This run uses the IHP SG13G2 PDK with a modified .lib file. The gates' delay, capacitance and power values were changed, so the results differ from those of the original IHP SG13G2. The other PDK files (.lef, .gds, wire RC) are unchanged.

<file path="src/rtl/mmio_rgb_timer.sv">
// Memory-mapped LED / RGB-PWM / millisecond-timer peripheral on the data-memory bus.
// Registers: CTRL (0x0), DUTY (0x4), MS (0x8), ID (0xC); reads are registered, one cycle latency.
module mmio_rgb_timer #(
  parameter logic [31:0] BASE_ADDR   = 32'hFFFF_FF00,
  parameter int          CLKS_PER_MS = 12000,
  parameter int          PWM_DIV     = 4
) (
  input  logic        clk,
  input  logic        reset,
  input  logic [31:0] mem_addr,
  input  logic        mem_wen,
  input  logic [3:0]  mem_wmask,
  input  logic [31:0] mem_wdata,
  output logic [31:0] mem_rdata,
  output logic        mem_hit,
  output logic        led,
  output logic        red,
  output logic        green,
  output logic        blue
);

  localparam int PRE_W = (CLKS_PER_MS > 1) ? $clog2(CLKS_PER_MS) : 1;
  localparam int DIV_W = (PWM_DIV > 1) ? $clog2(PWM_DIV) : 1;
  localparam logic [PRE_W-1:0] PRE_LAST = PRE_W'(CLKS_PER_MS - 1);
  localparam logic [DIV_W-1:0] DIV_LAST = DIV_W'(PWM_DIV - 1);
  localparam logic [31:0] ID_VALUE = 32'h5247_4231;
  localparam logic [1:0] OFF_CTRL = 2'd0;
  localparam logic [1:0] OFF_DUTY = 2'd1;
  localparam logic [1:0] OFF_MS   = 2'd2;
  localparam logic [1:0] OFF_ID   = 2'd3;

  function automatic logic [31:0] merge_bytes(input logic [31:0] old_v,
                                              input logic [31:0] new_v,
                                              input logic [3:0]  mask);
    logic [31:0] res;
    res = old_v;
    for (int i = 0; i < 4; i++) begin
      if (mask[i]) res[8*i +: 8] = new_v[8*i +: 8];
    end
    return res;
  endfunction

  logic [1:0]       r_ctrl;
  logic [23:0]      r_duty;
  logic [7:0]       r_act_r;
  logic [7:0]       r_act_g;
  logic [7:0]       r_act_b;
  logic [31:0]      r_ms;
  logic [PRE_W-1:0] r_pre;
  logic [DIV_W-1:0] r_div;
  logic [7:0]       r_pwm;
  logic [31:0]      r_rdata;
  logic             r_hit;

  logic        w_sel;
  logic [1:0]  w_off;
  logic        w_wr;
  logic        w_wr_ctrl;
  logic        w_wr_duty;
  logic        w_wr_ms;
  logic        w_tick;
  logic        w_div_wrap;
  logic        w_pwm_wrap;
  logic [31:0] w_rd_mux;
  logic        w_unused_addr;

  assign w_sel         = (mem_addr[31:4] == BASE_ADDR[31:4]);
  assign w_off         = mem_addr[3:2];
  assign w_unused_addr = ^mem_addr[1:0];
  // An all-zero byte mask is treated as no access at all, so it cannot clear the prescaler.
  assign w_wr          = mem_wen & w_sel & (|mem_wmask);
  assign w_wr_ctrl     = w_wr & (w_off == OFF_CTRL);
  assign w_wr_duty     = w_wr & (w_off == OFF_DUTY);
  assign w_wr_ms       = w_wr & (w_off == OFF_MS);

  assign w_tick     = (r_pre == PRE_LAST);
  assign w_div_wrap = (r_div == DIV_LAST);
  assign w_pwm_wrap = w_div_wrap & (r_pwm == 8'hFF);

  // Control registers
  always_ff @(posedge clk or posedge reset) begin
    if (reset) begin
      r_ctrl <= 2'b00;
      r_duty <= 24'd0;
    end else begin
      if (w_wr_ctrl && mem_wmask[0]) r_ctrl <= mem_wdata[1:0];
      if (w_wr_duty) begin
        if (mem_wmask[0]) r_duty[7:0]   <= mem_wdata[7:0];
        if (mem_wmask[1]) r_duty[15:8]  <= mem_wdata[15:8];
        if (mem_wmask[2]) r_duty[23:16] <= mem_wdata[23:16];
      end
    end
  end

  // Millisecond prescaler and counter; a store to MS beats a coincident tick.
  always_ff @(posedge clk or posedge reset) begin
    if (reset) begin
      r_pre <= '0;
      r_ms  <= 32'd0;
    end else if (w_wr_ms) begin
      r_pre <= '0;
      r_ms  <= merge_bytes(r_ms, mem_wdata, mem_wmask);
    end else if (w_tick) begin
      r_pre <= '0;
      r_ms  <= r_ms + 32'd1;
    end else begin
      r_pre <= r_pre + 1'b1;
    end
  end

  // PWM divider, period counter and period-aligned shadow duties
  always_ff @(posedge clk or posedge reset) begin
    if (reset) begin
      r_div   <= '0;
      r_pwm   <= 8'd0;
      r_act_r <= 8'd0;
      r_act_g <= 8'd0;
      r_act_b <= 8'd0;
    end else begin
      if (w_div_wrap) begin
        r_div <= '0;
        r_pwm <= r_pwm + 8'd1;
      end else begin
        r_div <= r_div + 1'b1;
      end
      if (w_pwm_wrap) begin
        r_act_r <= r_duty[7:0];
        r_act_g <= r_duty[15:8];
        r_act_b <= r_duty[23:16];
      end
    end
  end

  always_comb begin
    w_rd_mux = 32'd0;
    case (w_off)
      OFF_CTRL: w_rd_mux = {30'd0, r_ctrl};
      OFF_DUTY: w_rd_mux = {8'd0, r_duty};
      OFF_MS:   w_rd_mux = r_ms;
      OFF_ID:   w_rd_mux = ID_VALUE;
      default:  w_rd_mux = 32'd0;
    endcase
  end

  // Read port: registered, samples pre-edge register values
  always_ff @(posedge clk or posedge reset) begin
    if (reset) begin
      r_rdata <= 32'd0;
      r_hit   <= 1'b0;
    end else begin
      r_rdata <= w_sel ? w_rd_mux : 32'd0;
      r_hit   <= w_sel;
    end
  end

  assign mem_rdata = r_rdata;
  assign mem_hit   = r_hit;
  assign led       = r_ctrl[1] ? r_ms[9] : r_ctrl[0];
  assign red       = ~(r_pwm < r_act_r);
  assign green     = ~(r_pwm < r_act_g);
  assign blue      = ~(r_pwm < r_act_b);

endmodule
</file>
<file path="config.mk">
export PLATFORM = ihp-sg13g2
export DESIGN_NAME = mmio_rgb_timer
export DESIGN_NICKNAME = d
export VERILOG_FILES = /design/src/rtl/mmio_rgb_timer.sv
export SDC_FILE = /design/constraint.sdc
export NUM_CORES = 1
export LEC_CHECK = 0
export BUFFER_PORTS_ARGS = -buffer_cell sg13g2_buf_2
export CORE_MARGIN = 24
export CORE_UTILIZATION = 50
export CTS_CLUSTER_DIAMETER = 100
export DETAILED_ROUTE_END_ITERATION = 16
export GPL_TIMING_DRIVEN = 0
export LIB_FILES = /design/modified/sg13g2_stdcell_typ_1p20V_25C.lib
export PLACE_DENSITY = 0.73
export SLEW_MARGIN = 10
export SYNTH_ARGS = -nofsm -noshare
export SYNTH_HDL_FRONTEND = slang
export SYNTH_SLANG_ARGS = --single-unit
</file>
<file path="constraint.sdc">
create_clock -name clk -period 10.4 [get_ports clk]
set_clock_uncertainty 0.15 [all_clocks]
set_input_delay 1.04 -clock clk [delete_from_list [all_inputs] [get_ports clk]]
set_output_delay 1.04 -clock clk [all_outputs]
set_load 0.02 [all_outputs]
</file>
<file path="ihp-sg13g2_excerpts/config.mk">
# Excerpt of ihp-sg13g2/config.mk
# A value set with ?= is a default, which the design's own settings replace.
export DONT_USE_CELLS += \
sg13g2_lgcp_1 \
sg13g2_sighold \
sg13g2_slgcp_1 \
sg13g2_dfrbp_2
export CORE_MARGIN ?= 17.5
export PLACE_DENSITY ?= 0.65
export MIN_ROUTING_LAYER    ?= Metal2
export MAX_ROUTING_LAYER    ?= Metal5
</file>
<file path="ihp-sg13g2_excerpts/tech.lef">
# Excerpt of ihp-sg13g2/lef/sg13g2_tech.lef
LAYER Metal1
  TYPE ROUTING ;
  DIRECTION HORIZONTAL ;
  PITCH 0.42 ;
  WIDTH 0.16 ;
END Metal1
LAYER Metal2
  TYPE ROUTING ;
  DIRECTION VERTICAL ;
  PITCH 0.48 ;
  WIDTH 0.20 ;
END Metal2
LAYER Metal3
  TYPE ROUTING ;
  DIRECTION HORIZONTAL ;
  PITCH 0.42 ;
  WIDTH 0.20 ;
END Metal3
LAYER Metal4
  TYPE ROUTING ;
  DIRECTION VERTICAL ;
  PITCH 0.48 ;
  WIDTH 0.20 ;
END Metal4
LAYER Metal5
  TYPE ROUTING ;
  DIRECTION HORIZONTAL ;
  PITCH 0.42 ;
  WIDTH 0.20 ;
END Metal5
# Excerpt of ihp-sg13g2/lef/sg13g2_stdcell.lef
SITE CoreSite
  CLASS CORE ;
  SIZE 0.48 BY 3.78 ;
END CoreSite
</file>
<file path="ihp-sg13g2_excerpts/setRC.tcl">
# Excerpt of ihp-sg13g2/setRC.tcl
# kohm/um and pF/um, for estimates until the routed wires are extracted.
set_layer_rc -layer Metal2 -resistance 2.53519E-03 -capacitance 1.69121E-04
set_layer_rc -layer Metal3 -resistance 1.54329E-03 -capacitance 1.82832E-04
set_layer_rc -layer Metal4 -resistance 6.31424E-04 -capacitance 1.66454E-04
set_layer_rc -layer Metal5 -resistance 6.84051E-04 -capacitance 8.57431E-05
set_wire_rc -signal -resistance 2.07259E-03 -capacitance 1.73072E-04
set_wire_rc -clock -resistance 2.48603E-03 -capacitance 1.44812E-04
</file>
<file path="ihp-sg13g2_excerpts/modified/cells.lib">
/* modified .lib (not the original values) */
/* An excerpt, not the whole library; the values are the modified ones that the flow read. Cells:
   for some kinds of gate, the type with the most instances after synthesis. It also covers part of
   the worst setup path after synthesis. Some of that path's arcs have their delay table, with only
   the index points near the path's slews and loads. Of an arc's conditions, only those that set its
   delay on the path are kept. The other tables are samples, cut to their first index points.
   Everything else is left out. */
/* /design/modified/sg13g2_stdcell_typ_1p20V_25C.lib (modified) */
library (sg13g2_stdcell_typ_1p20V_25C) {
  delay_model : table_lookup;
  capacitive_load_unit (1,pf);
  leakage_power_unit : "1pW";
  time_unit : "1ns";
  voltage_unit : "1V";
  nom_voltage : 1.2;
  power_lut_template (POWER_7x7ds1) {
    variable_1 : input_transition_time;
    variable_2 : total_output_net_capacitance;
  }
  lu_table_template (TIMING_DELAY_7x7ds1) {
    variable_1 : input_net_transition;
    variable_2 : total_output_net_capacitance;
  }
  power_lut_template (passive_POWER_7x1ds1) {
    variable_1 : input_transition_time;
  }
  cell (sg13g2_a21oi_1) {
    area : 9.072;
    cell_leakage_power : 98.4502;
    pin (Y) {
      direction : "output";
      function : "!((A1*A2)+B1)";
      max_capacitance : 0.3;
      timing () {
        related_pin : "A1";
        timing_sense : negative_unate;
        timing_type : combinational;
        cell_rise (TIMING_DELAY_7x7ds1) {
          index_1 ("0.0186, 0.0966");
          index_2 ("0.001, 0.0234");
          values ( \
            "0.0666125, 0.253758", \
            "0.10316, 0.29985" \
          );
        }
      }
    }
    pin (A1) {
      direction : "input";
      capacitance : 0.00349615;
      rise_capacitance : 0.00346367;
      fall_capacitance : 0.00352863;
    }
    pin (A2) {
      direction : "input";
      capacitance : 0.00353741;
      rise_capacitance : 0.00359115;
      fall_capacitance : 0.00348367;
    }
    pin (B1) {
      direction : "input";
      capacitance : 0.00333882;
      rise_capacitance : 0.00342061;
      fall_capacitance : 0.00325704;
    }
  }
  cell (sg13g2_and2_1) {
    area : 9.072;
    cell_leakage_power : 202.287;
    pin (X) {
      direction : "output";
      function : "(A*B)";
      max_capacitance : 0.3;
    }
    pin (A) {
      direction : "input";
      capacitance : 0.0022883;
      rise_capacitance : 0.00228993;
      fall_capacitance : 0.00228667;
    }
    pin (B) {
      direction : "input";
      capacitance : 0.00228251;
      rise_capacitance : 0.00233055;
      fall_capacitance : 0.00223447;
    }
  }
  cell (sg13g2_and3_1) {
    area : 12.7008;
    pin (X) {
      direction : "output";
      function : "(A*B*C)";
      max_capacitance : 0.3;
      timing () {
        related_pin : "C";
        timing_sense : positive_unate;
        timing_type : combinational;
        cell_rise (TIMING_DELAY_7x7ds1) {
          index_1 ("0.0186, 0.0966");
          index_2 ("0.001, 0.0234");
          values ( \
            "0.166805, 0.288885", \
            "0.21384, 0.336978" \
          );
        }
      }
    }
    pin (A) {
      direction : "input";
      capacitance : 0.00228215;
      rise_capacitance : 0.00227574;
      fall_capacitance : 0.00228855;
    }
    pin (B) {
      direction : "input";
      capacitance : 0.00226297;
      rise_capacitance : 0.00230088;
      fall_capacitance : 0.00222506;
    }
    pin (C) {
      direction : "input";
      capacitance : 0.00227023;
      rise_capacitance : 0.00231895;
      fall_capacitance : 0.00222151;
    }
  }
  cell (sg13g2_buf_2) {
    area : 9.072;
    cell_leakage_power : 176.099;
    pin (X) {
      direction : "output";
      function : "A";
      max_capacitance : 0.6;
      timing () {
        related_pin : "A";
        timing_sense : positive_unate;
        timing_type : combinational;
        cell_rise (TIMING_DELAY_7x7ds1) {
          index_1 ("0.0186, 0.0966, 0.174");
          index_2 ("0.001, 0.0468, 0.078");
          values ( \
            "0.0846631, 0.190565, 0.25665", \
            "0.141198, 0.248732, 0.314744", \
            "0.177777, 0.287548, 0.353662" \
          );
        }
      }
    }
    pin (A) {
      direction : "input";
      capacitance : 0.00233114;
      rise_capacitance : 0.00237007;
      fall_capacitance : 0.00229221;
    }
  }
  cell (sg13g2_dfrbpq_1) {
    area : 48.9888;
    cell_leakage_power : 709.617;
    pin (Q) {
      direction : "output";
      function : "IQ";
      max_capacitance : 0.3;
      timing () {
        related_pin : "CLK";
        timing_sense : non_unate;
        timing_type : rising_edge;
        cell_rise (TIMING_DELAY_7x7ds1) {
          index_1 ("0.0186, 0.0966");
          index_2 ("0.001, 0.0234, 0.039");
          values ( \
            "0.184448, 0.261436, 0.312549", \
            "0.228782, 0.306448, 0.357698" \
          );
        }
      }
    }
    pin (CLK) {
      direction : "input";
      capacitance : 0.00290816;
      rise_capacitance : 0.00311782;
      fall_capacitance : 0.00266357;
      internal_power () {
        rise_power (passive_POWER_7x1ds1) {
          index_1 ("0.0186, 0.0966, 0.174");
          values ( \
            "0.0174539, 0.0168436, 0.0168853" \
          );
        }
      }
    }
    pin (D) {
      direction : "input";
      capacitance : 0.0014906;
      rise_capacitance : 0.00148001;
      fall_capacitance : 0.00150121;
    }
    pin (RESET_B) {
      direction : "input";
      capacitance : 0.00534099;
      rise_capacitance : 0.00535142;
      fall_capacitance : 0.0053323;
    }
    ff (IQ,IQN) {
      clear : "RESET_B'";
      clocked_on : "CLK";
      next_state : "D";
    }
  }
  cell (sg13g2_inv_1) {
    area : 5.4432;
    cell_leakage_power : 45.3623;
    pin (Y) {
      direction : "output";
      function : "!(A)";
      max_capacitance : 0.3;
      timing () {
        related_pin : "A";
        timing_sense : negative_unate;
        timing_type : combinational;
        cell_rise (TIMING_DELAY_7x7ds1) {
          index_1 ("0.0186, 0.0966, 0.174");
          index_2 ("0.001, 0.0234");
          values ( \
            "0.0310527, 0.128194", \
            "0.0601484, 0.192342", \
            "0.0746835, 0.243155" \
          );
        }
      }
    }
    pin (A) {
      direction : "input";
      capacitance : 0.00266673;
      rise_capacitance : 0.00271486;
      fall_capacitance : 0.00261861;
    }
  }
  cell (sg13g2_mux2_1) {
    area : 18.144;
    cell_leakage_power : 211.852;
    pin (X) {
      direction : "output";
      function : "(!S*A0)+(S*A1)";
      max_capacitance : 0.3;
      timing () {
        related_pin : "A1";
        timing_sense : positive_unate;
        timing_type : combinational;
        cell_fall (TIMING_DELAY_7x7ds1) {
          index_1 ("0.0186, 0.0966");
          index_2 ("0.001, 0.0234, 0.039");
          values ( \
            "0.158099, 0.279982, 0.341135", \
            "0.20974, 0.333232, 0.394703" \
          );
        }
      }
      timing () {
        related_pin : "S";
        timing_sense : negative_unate;
        timing_type : combinational;
        when : "(A0 * !A1)";
        cell_fall (TIMING_DELAY_7x7ds1) {
          index_1 ("0.0186, 0.0966");
          index_2 ("0.001, 0.0234, 0.039");
          values ( \
            "0.225929, 0.333635, 0.392522", \
            "0.280347, 0.387935, 0.447021" \
          );
        }
      }
      internal_power () {
        related_pin : "S";
        rise_power (POWER_7x7ds1) {
          index_1 ("0.0186, 0.0966");
          index_2 ("0.001, 0.0234");
          values ( \
            "0.00943984, 0.00983566", \
            "0.00934485, 0.0097206" \
          );
        }
      }
    }
    pin (A0) {
      direction : "input";
      capacitance : 0.00272494;
      rise_capacitance : 0.00276655;
      fall_capacitance : 0.00268332;
    }
    pin (A1) {
      direction : "input";
      capacitance : 0.00282692;
      rise_capacitance : 0.00286836;
      fall_capacitance : 0.00278547;
    }
    pin (S) {
      direction : "input";
      capacitance : 0.0049493;
      rise_capacitance : 0.00499466;
      fall_capacitance : 0.00490395;
    }
  }
  cell (sg13g2_nand2_1) {
    area : 7.2576;
    cell_leakage_power : 63.3716;
    pin (Y) {
      direction : "output";
      function : "!(A*B)";
      max_capacitance : 0.3;
      timing () {
        related_pin : "A";
        timing_sense : negative_unate;
        timing_type : combinational;
        cell_rise (TIMING_DELAY_7x7ds1) {
          index_1 ("0.0186, 0.0966, 0.174");
          index_2 ("0.001, 0.0234, 0.039");
          values ( \
            "0.0245354, 0.0938091, 0.140504", \
            "0.047202, 0.139874, 0.188234", \
            "0.0585136, 0.176373, 0.230509" \
          );
        }
      }
    }
    pin (A) {
      direction : "input";
      capacitance : 0.00297251;
      rise_capacitance : 0.00301547;
      fall_capacitance : 0.00292955;
    }
    pin (B) {
      direction : "input";
      capacitance : 0.00306746;
      rise_capacitance : 0.00318891;
      fall_capacitance : 0.00294601;
    }
  }
  cell (sg13g2_nor2_1) {
    area : 7.2576;
    cell_leakage_power : 67.168;
    pin (Y) {
      direction : "output";
      function : "!(A+B)";
      max_capacitance : 0.3;
      internal_power () {
        related_pin : "B";
        rise_power (POWER_7x7ds1) {
          index_1 ("0.0186, 0.0966, 0.174");
          index_2 ("0.001, 0.0234");
          values ( \
            "0.00279114, 0.00331319", \
            "0.0026869, 0.0029967", \
            "0.00287945, 0.00296906" \
          );
        }
      }
    }
    pin (A) {
      direction : "input";
      capacitance : 0.00331434;
      rise_capacitance : 0.00328328;
      fall_capacitance : 0.00334541;
    }
    pin (B) {
      direction : "input";
      capacitance : 0.00318178;
      rise_capacitance : 0.00326212;
      fall_capacitance : 0.00310142;
    }
  }
  cell (sg13g2_nor2b_1) {
    area : 9.072;
    pin (Y) {
      direction : "output";
      function : "!(A+!B_N)";
      max_capacitance : 0.3;
      timing () {
        related_pin : "B_N";
        timing_sense : positive_unate;
        timing_type : combinational;
        cell_rise (TIMING_DELAY_7x7ds1) {
          index_1 ("0.0186, 0.0966");
          index_2 ("0.001, 0.0234");
          values ( \
            "0.0826742, 0.233679", \
            "0.121243, 0.272533" \
          );
        }
      }
    }
    pin (A) {
      direction : "input";
      capacitance : 0.00318659;
      rise_capacitance : 0.00326714;
      fall_capacitance : 0.00310604;
    }
    pin (B_N) {
      direction : "input";
      capacitance : 0.00246986;
      rise_capacitance : 0.00250278;
      fall_capacitance : 0.00243696;
    }
  }
  cell (sg13g2_o21ai_1) {
    area : 9.072;
    cell_leakage_power : 98.7792;
    pin (Y) {
      direction : "output";
      function : "!((A1+A2)*B1)";
      max_capacitance : 0.3;
      timing () {
        related_pin : "A1";
        timing_sense : negative_unate;
        timing_type : combinational;
        cell_rise (TIMING_DELAY_7x7ds1) {
          index_1 ("0.0186, 0.0966");
          index_2 ("0.001, 0.0234");
          values ( \
            "0.10561, 0.353331", \
            "0.15065, 0.404531" \
          );
        }
      }
    }
    pin (A1) {
      direction : "input";
      capacitance : 0.00310183;
      rise_capacitance : 0.00318705;
      fall_capacitance : 0.00301661;
    }
    pin (A2) {
      direction : "input";
      capacitance : 0.00307335;
      rise_capacitance : 0.00324534;
      fall_capacitance : 0.00290137;
    }
    pin (B1) {
      direction : "input";
      capacitance : 0.00295286;
      rise_capacitance : 0.00303565;
      fall_capacitance : 0.00287007;
    }
  }
  cell (sg13g2_or2_1) {
    area : 9.072;
    cell_leakage_power : 142.47;
    pin (X) {
      direction : "output";
      function : "(A+B)";
      max_capacitance : 0.3;
      timing () {
        related_pin : "A";
        timing_sense : positive_unate;
        timing_type : combinational;
        cell_rise (TIMING_DELAY_7x7ds1) {
          index_1 ("0.0186, 0.0966");
          index_2 ("0.001, 0.0234");
          values ( \
            "0.0997691, 0.216544", \
            "0.165549, 0.28325" \
          );
        }
      }
    }
    pin (A) {
      direction : "input";
      capacitance : 0.00229594;
      rise_capacitance : 0.00228715;
      fall_capacitance : 0.00230472;
    }
    pin (B) {
      direction : "input";
      capacitance : 0.00213632;
      rise_capacitance : 0.00218453;
      fall_capacitance : 0.0020881;
    }
  }
  cell (sg13g2_xnor2_1) {
    area : 14.5152;
    cell_leakage_power : 247.354;
    pin (Y) {
      direction : "output";
      function : "!(A^B)";
      max_capacitance : 0.3;
      timing () {
        related_pin : "A";
        timing_sense : non_unate;
        timing_type : combinational;
        cell_rise (TIMING_DELAY_7x7ds1) {
          index_1 ("0.0186, 0.0966");
          index_2 ("0.001, 0.0234, 0.039");
          values ( \
            "0.0783304, 0.268438, 0.39794", \
            "0.11799, 0.31476, 0.444786" \
          );
        }
      }
    }
    pin (A) {
      direction : "input";
      capacitance : 0.00680237;
      rise_capacitance : 0.00684253;
      fall_capacitance : 0.00676221;
    }
    pin (B) {
      direction : "input";
      capacitance : 0.00615686;
      rise_capacitance : 0.00618263;
      fall_capacitance : 0.00613108;
    }
  }
}
</file>
# results with the modified .lib
Yosys cells after proc, flatten, opt, wreduce, memory -nomap -nowiden:

Index checks and enable logic that the tools add are counted.

* word-level logic and storage cells: 66
* bits of input ports: 71
* register bits: 139
* output and inout bits: 37

* reduce and logical (&&, ||, !) cells: 11
* bitwise operators: 9
* $add $sub $neg: 4
* $lt $le $gt $ge: 3
* equal/unequal tests: 11
* mux-type cells: 12

Operator list (count)
* $pmux 32 s4: 1
* $mux 32: 3
* $add 32x1->32 const B: 1
* $mux 8: 4
* $eq 28x28->1 const B: 1
* $mux 14: 2
* $lt 8x8->1: 3
* $add 14x1->14 const B: 1
* $eq 14x14->1 const B: 1
* $reduce_and 2->1: 7
* $add 8x1->8 const B: 1
* $eq 8x8->1 const B: 1
* $ne 2x2->1 const B: 4
* $and 1x1->1: 6
* $eq 2x2->1 const B: 3
* $reduce_or 4->1: 1
* $not 1->1: 3
* $add 2x1->2 const B: 1
* $eq 2x1->1 const B: 1
* $logic_not 2->1: 1
* $mux 2: 1
* $reduce_bool 2->1: 1
* $logic_and 1x1->1: 1
* $mux 1: 1

Longest topological paths before layout:

* word-level depth: 6
* depth in mapped cells: 11
* gate-level depth less buffers: 6

Worst setup path after synthesis:

No wires, ideal clock.

* kind: input-to-reg
* from: in mem_addr[3]
* to: reg r_ms[29]
* setup slack: 7.266 ns
* arrival: 2.831 ns
* stages: 10
* path through: buf_8 -> nor2b_1 -> buf_2 -> and3_1 -> and4_2 -> buf_8 -> and2_1 -> buf_8 -> mux2_1 -> mux2_1

* cells in the longest elaborated chain, start to end: 4

RTL lines
* from (decl): RTL line 10 `input logic [31:0] mem_addr,`
* $eq 2x2->1 (*): RTL line 74 `assign w_wr_ms = w_wr & (w_off == OFF_MS);`
* $and 1x1->1 (*): RTL line 74
* $ne 2x2->1 (no line) or $reduce_bool 2->1 (tied branches)
* $reduce_and 2->1 (no line)
* to (signal assigned): RTL line 102 `r_ms <= merge_bytes(r_ms, mem_wdata, mem_wmask);`
* to (signal assigned): RTL line 105 `r_ms <= r_ms + 32'd1;`
* to (decl): RTL line 48 `logic [31:0] r_ms;`

Every way passes the cells marked *; elsewhere a longest branch is shown, timed or not.
A chain may end at the register's enable or synchronous reset.

Final worst setup path:

* from: in mem_addr[2]
* to: reg r_ms[3]

The elaborated chain is that of the path after synthesis.

Cells and area after synthesis, for the excerpt's cell types:

Instances and area
* dfrbpq_1: count 139, area 6809.4 um^2
* nor2_1: count 65, area 471.7 um^2
* mux2_1: count 54, area 979.8 um^2
* inv_1: count 44, area 239.5 um^2
* a21oi_1: count 37, area 335.7 um^2
* o21ai_1: count 36, area 326.6 um^2
* nand2_1: count 35, area 254.0 um^2
* and2_1: count 21, area 190.5 um^2
* buf_2: count 19, area 172.4 um^2
* nor2b_1: count 19, area 172.4 um^2
* xnor2_1: count 14, area 203.2 um^2
* and3_1: count 11, area 139.7 um^2
* or2_1: count 7, area 63.5 um^2
* other types (21): count 192, area 2307.0 um^2
* all cells: count 693, area 12665.5 um^2

Worst setup path after synthesis, arc by arc:

No wires, ideal clock.

* kind: input-to-reg
* input arrival: 1.0400 ns

Arc by arc
* buf_8: pins A to X, transitions rise to rise, input transition 0.0000 ns, output load 0.0193 pF, arc delay 0.0815 ns
* nor2b_1: pins B_N to Y, transitions rise to rise, input transition 0.0337 ns, output load 0.0024 pF, arc delay 0.0994 ns
* buf_2: pins A to X, transitions rise to rise, input transition 0.0527 ns, output load 0.0215 pF, arc delay 0.1570 ns
* and3_1: pins C to X, transitions rise to rise, input transition 0.0842 ns, output load 0.0055 pF, arc delay 0.2311 ns
* and4_2: pins D to X, transitions rise to rise, input transition 0.0683 ns, output load 0.0078 pF, arc delay 0.3253 ns
* buf_8: pins A to X, transitions rise to rise, input transition 0.0912 ns, output load 0.0232 pF, arc delay 0.1509 ns
* and2_1: pins B to X, transitions rise to rise, input transition 0.0428 ns, output load 0.0078 pF, arc delay 0.1641 ns
* buf_8: pins A to X, transitions rise to rise, input transition 0.0778 ns, output load 0.0262 pF, arc delay 0.1428 ns
* mux2_1: pins S to X, transitions rise to fall, input transition 0.0440 ns, output load 0.0028 pF, arc delay 0.2523 ns
* mux2_1: pins A1 to X, transitions fall to fall, input transition 0.0576 ns, output load 0.0015 pF, arc delay 0.1867 ns

* arrival: 2.8310 ns
* data required time: 10.0975 ns
* setup slack: 7.2664 ns

# results with the modified .lib
==> results.sh <==
export IMPL_critical_path_slowest_cell="and4_2"
export IMPL_synthesized_nets=764
export IMPL_maxSlewHeadroom_pct=82.20
export IMPL_timing_rr_start="r_pwm[0]"
export IMPL_timing_critical_path_from_type="input port"
export IMPL_post_cts_resized_instances=0
export IMPL_ir_drop_mv=1.056
export IMPL_areaGrowthSynthToFinish_pct=22.69
export IMPL_average_cell_area_after_synthesis_sq_um=18.28
export IMPL_multi_input_comb_area_sq_mm=0.004924
export IMPL_synth_warnings=1
export IMPL_cts_tree="done"
export IMPL_critical_path_max_fanout=8
export IMPL_core_sq_mm=0.02462
export IMPL_antenna_cells_inserted=0
export IMPL_hold_path_class="register to register"
export IMPL_numClockSinks=139
export IMPL_period_share_pct=38.67
export IMPL_cts_hold_fix_buffers=0
export IMPL_globalRoute_totalOverflow=0
export IMPL_p_leak_nw=605.5
export IMPL_design_die_area_sq_mm=0.04292
export IMPL_min_from="r_pwm[2]"
export IMPL_clock_latency_reported_for_the_late_side_of_the_worst_skew_pair_ns=0.58
export IMPL_kind_of_critical_path="input port to register"
export IMPL_final_setup_viol_count=0
export IMPL_seq_area_sq_mm=0.006809
export IMPL_fillers=1209
export IMPL_sequential_fraction_of_the_synthesis_area_pct=53.76
export IMPL_cts_setup_buffers=0
export IMPL_area_of_the_mapped_netlist_sq_mm=0.01267
export IMPL_gr_usage_all_layers_pct=8.716
export IMPL_hold_path_endpoint="r_pwm[2]"
export IMPL_drt_pass1_iter_count=4
export IMPL_hold_path_cell_count=1
export IMPL_post_route_antenna_net_violation_count=0
export IMPL_timing_final_hold_violations=0
export IMPL_effective_utilization_at_floorplan_pct=51.44
export IMPL_drive_gt1_share_pct=23.24
export IMPL_rsz_0062_raised_after_global_routing="false"
export IMPL_regToRegEndpoint="r_act_g[1]"
export IMPL_clk_transition_reported_paths_ns=0.04
export IMPL_final_period_minus_worst_setup_slack_ns=4.022
export IMPL_clk_root_buffer_cell="buf_8"
export IMPL_grt_first_pass_wirelength_mm=41.98
export IMPL_maxSlewViolCount=0
export IMPL_power_per_cell_area_mw_per_mm2=116.3
export IMPL_worst_pin_slew_ns=0.4464
export IMPL_die_w_um=207.2
export IMPL_post_synth_top_area_cell="dfrbpq_1"
export IMPL_pin_count_of_the_biggest_net_entering_global_routing=17
export IMPL_cts_inserted_buffers=49
export IMPL_vert_die_dim_um=207.2
export IMPL_crit_arrival_ns=4.30
export IMPL_gp_congestion=0.6025
export IMPL_worst_reg_to_reg_path_cell_count=10
export IMPL_fin_area_sq_mm=0.01554
export IMPL_setup_reg_to_reg_worst_slack_ns=7.49
export IMPL_finalSetupTns_ns=0
export IMPL_timing_hold_ws_ns=0.2175
export IMPL_path_cells="buf_4 > buf_1 > nor2b_1 > buf_2 > and3_1 > and4_2 > buf_8 > buf_8 > buf_1 > buf_8 > buf_1 > buf_2 > buf_1 > nand3_1 > nand3_1"
export IMPL_totalWireLength_mm=27.90
export IMPL_synth_top_cell_area_share_pct=53.76
export IMPL_h_tree_levels=5
export IMPL_worst_path_most_repeated_cell="buf_1"
export IMPL_netlist_instances=693
export IMPL_max_stage_delay_ns=0.34
export IMPL_num_nets_final=957
export IMPL_initial_antenna_violation_count=0
export IMPL_fanout_violations=1
export IMPL_drv_cap=0
export IMPL_top_cells_by_area_in_the_synthesized_netlist="dfrbpq_1 (54%), mux2_1 (7.7%), nor2_1 (3.7%), a21oi_1 (2.7%), o21ai_1 (2.6%)"
export IMPL_remaining_routing_drc_violations=0
export IMPL_failed_checks="fanout limit"
export IMPL_number_of_buffers_inserted_by_port_buffering=99
export IMPL_power_mw=1.808
export IMPL_via_count_of_the_first_global_routing_pass=5889
export IMPL_pin_count=108
export IMPL_drt_iter0_markers=338
export IMPL_post_synth_num_cell_types=34
export IMPL_route_vias_total=5827
export IMPL_tap_cell_count=0
export IMPL_row_count=41
export IMPL_timing_fmax_ghz=0.2487
export IMPL_wire_per_inst_um=31.17
export IMPL_cts_path_max_buffers=3
export IMPL_status="finished, violations left"
export IMPL_synth_ff_latch_count=139
export IMPL_timing_critical_path_to_type="register"
export IMPL_route_detailed_vias_per_inst=6.511
export IMPL_place_area_sq_mm=0.01388
export IMPL_critPathRequiredTime_ns=10.68
export IMPL_hpwl_mm=21.79
cells in the mapped netlist:
master / n
or3_1: 3
nand2_1: 35
a21o_1: 8
and3_1: 11
xnor2_1: 14
buf_8: 11
buf_4: 10
nand2_2: 2
dfrbpq_1: 139
a22oi_1: 23
o21ai_1: 36
nand3b_1: 1
mux2_1: 54
nor4_1: 9
buf_2: 19
nor3_2: 1
and4_2: 3
a21oi_1: 37
nor2b_1: 19
or4_1: 1
xor2_1: 8
and4_1: 7
nand4_1: 16
and2_1: 21
or2_1: 7
buf_1: 16
inv_1: 44
nor3_1: 17
nand2b_1: 14
a221oi_1: 19
nor2_1: 65
nand3_1: 20
and2_2: 1
nor4_2: 2
final cells by class:
| cell class | instances | area share, % |
|---|---|---|
| Sequential cell | 139 | 43.82 |
| Multi-Input combinational cell | 454 | 31.69 |
| Clock buffer | 60 | 10.71 |
| Timing Repair Buffer | 142 | 7.787 |
| Buffer | 56 | 4.460 |
| Inverter | 44 | 1.541 |
layer usage:
metal	track usage (%)	up-vias	routed length [um]
Metal3	13.09	204	11720
Metal4	0.4753	0	1512
Metal1	-	2914	-
Metal2	22.38	2709	14670
Metal5	0	-	0
logic make-up after synthesis:
| family | share of synthesized area, % |
|---|---|
| AO/OA/AOI/OAI | 10.18 |
| XOR/XNOR | 2.521 |
| buffers and inverters | 7.363 |
| flip-flops | 53.76 |
| multiplexers | 7.736 |
| AND/OR/NAND/NOR | 18.44 |
power by group:
part           switching (mW)  internal [mW]
sequential        0.000000345           1.13
clock                   0.192          0.461
combinational          0.0180         0.0103
total                   0.210           1.60
state kept, by name, summed over array words and instances, names as in the netlist:
signal     flops
r_pre         14
mem_hit        1
r_duty        24
r_ms          32
mem_rdata     32
r_act_g        8
r_div          2
r_pwm          8
r_act_r        8
r_ctrl         2
r_act_b        8
through the flow:
stage	setup WS [ns]	std cells	util, %
6_report	6.378	895	63.11
5_1_grt	6.234	895	63.11
4_1_cts	6.394	895	63.11
3_5_place_dp	5.791	835	56.36
3_3_place_gp	3.871	792	55.09
2_1_floorplan	5.117	693	-
worst max path at each step:
| stage | to | from | cells after the start |
|---|---|---|---|
| detailed placement | r_ms[3] | mem_addr[2] | 15 |
| global route | r_ms[3] | mem_addr[2] | 15 |
| finish | r_ms[3] | mem_addr[2] | 15 |
| global placement | r_pre[0] | reset | 2 |
| floorplan | mem_hit | reset | 1 |
| CTS | r_ms[3] | mem_addr[2] | 15 |
layout by cell type (no fill, tap or decap), drive strengths merged, types with 16 or more instances in the layout:
cell / synthesis / routed
a21oi: 37 / 37
a221oi: 19 / 19
a22oi: 23 / 23
and2: 22 / 22
buf: 56 / 258
dfrbpq: 139 / 139
inv: 44 / 44
mux2: 54 / 54
nand2: 37 / 37
nand3: 20 / 20
nand4: 16 / 16
nor2: 65 / 65
nor2b: 19 / 19
nor3: 18 / 18
o21ai: 36 / 36
worst max-delay path, delay by kind of cell:
kind	cells	cell delay, ns
buffers and inverters	10	2.31
and+or+nand+nor	5	0.95
Note: power is estimated with default switching activity, not from simulation.
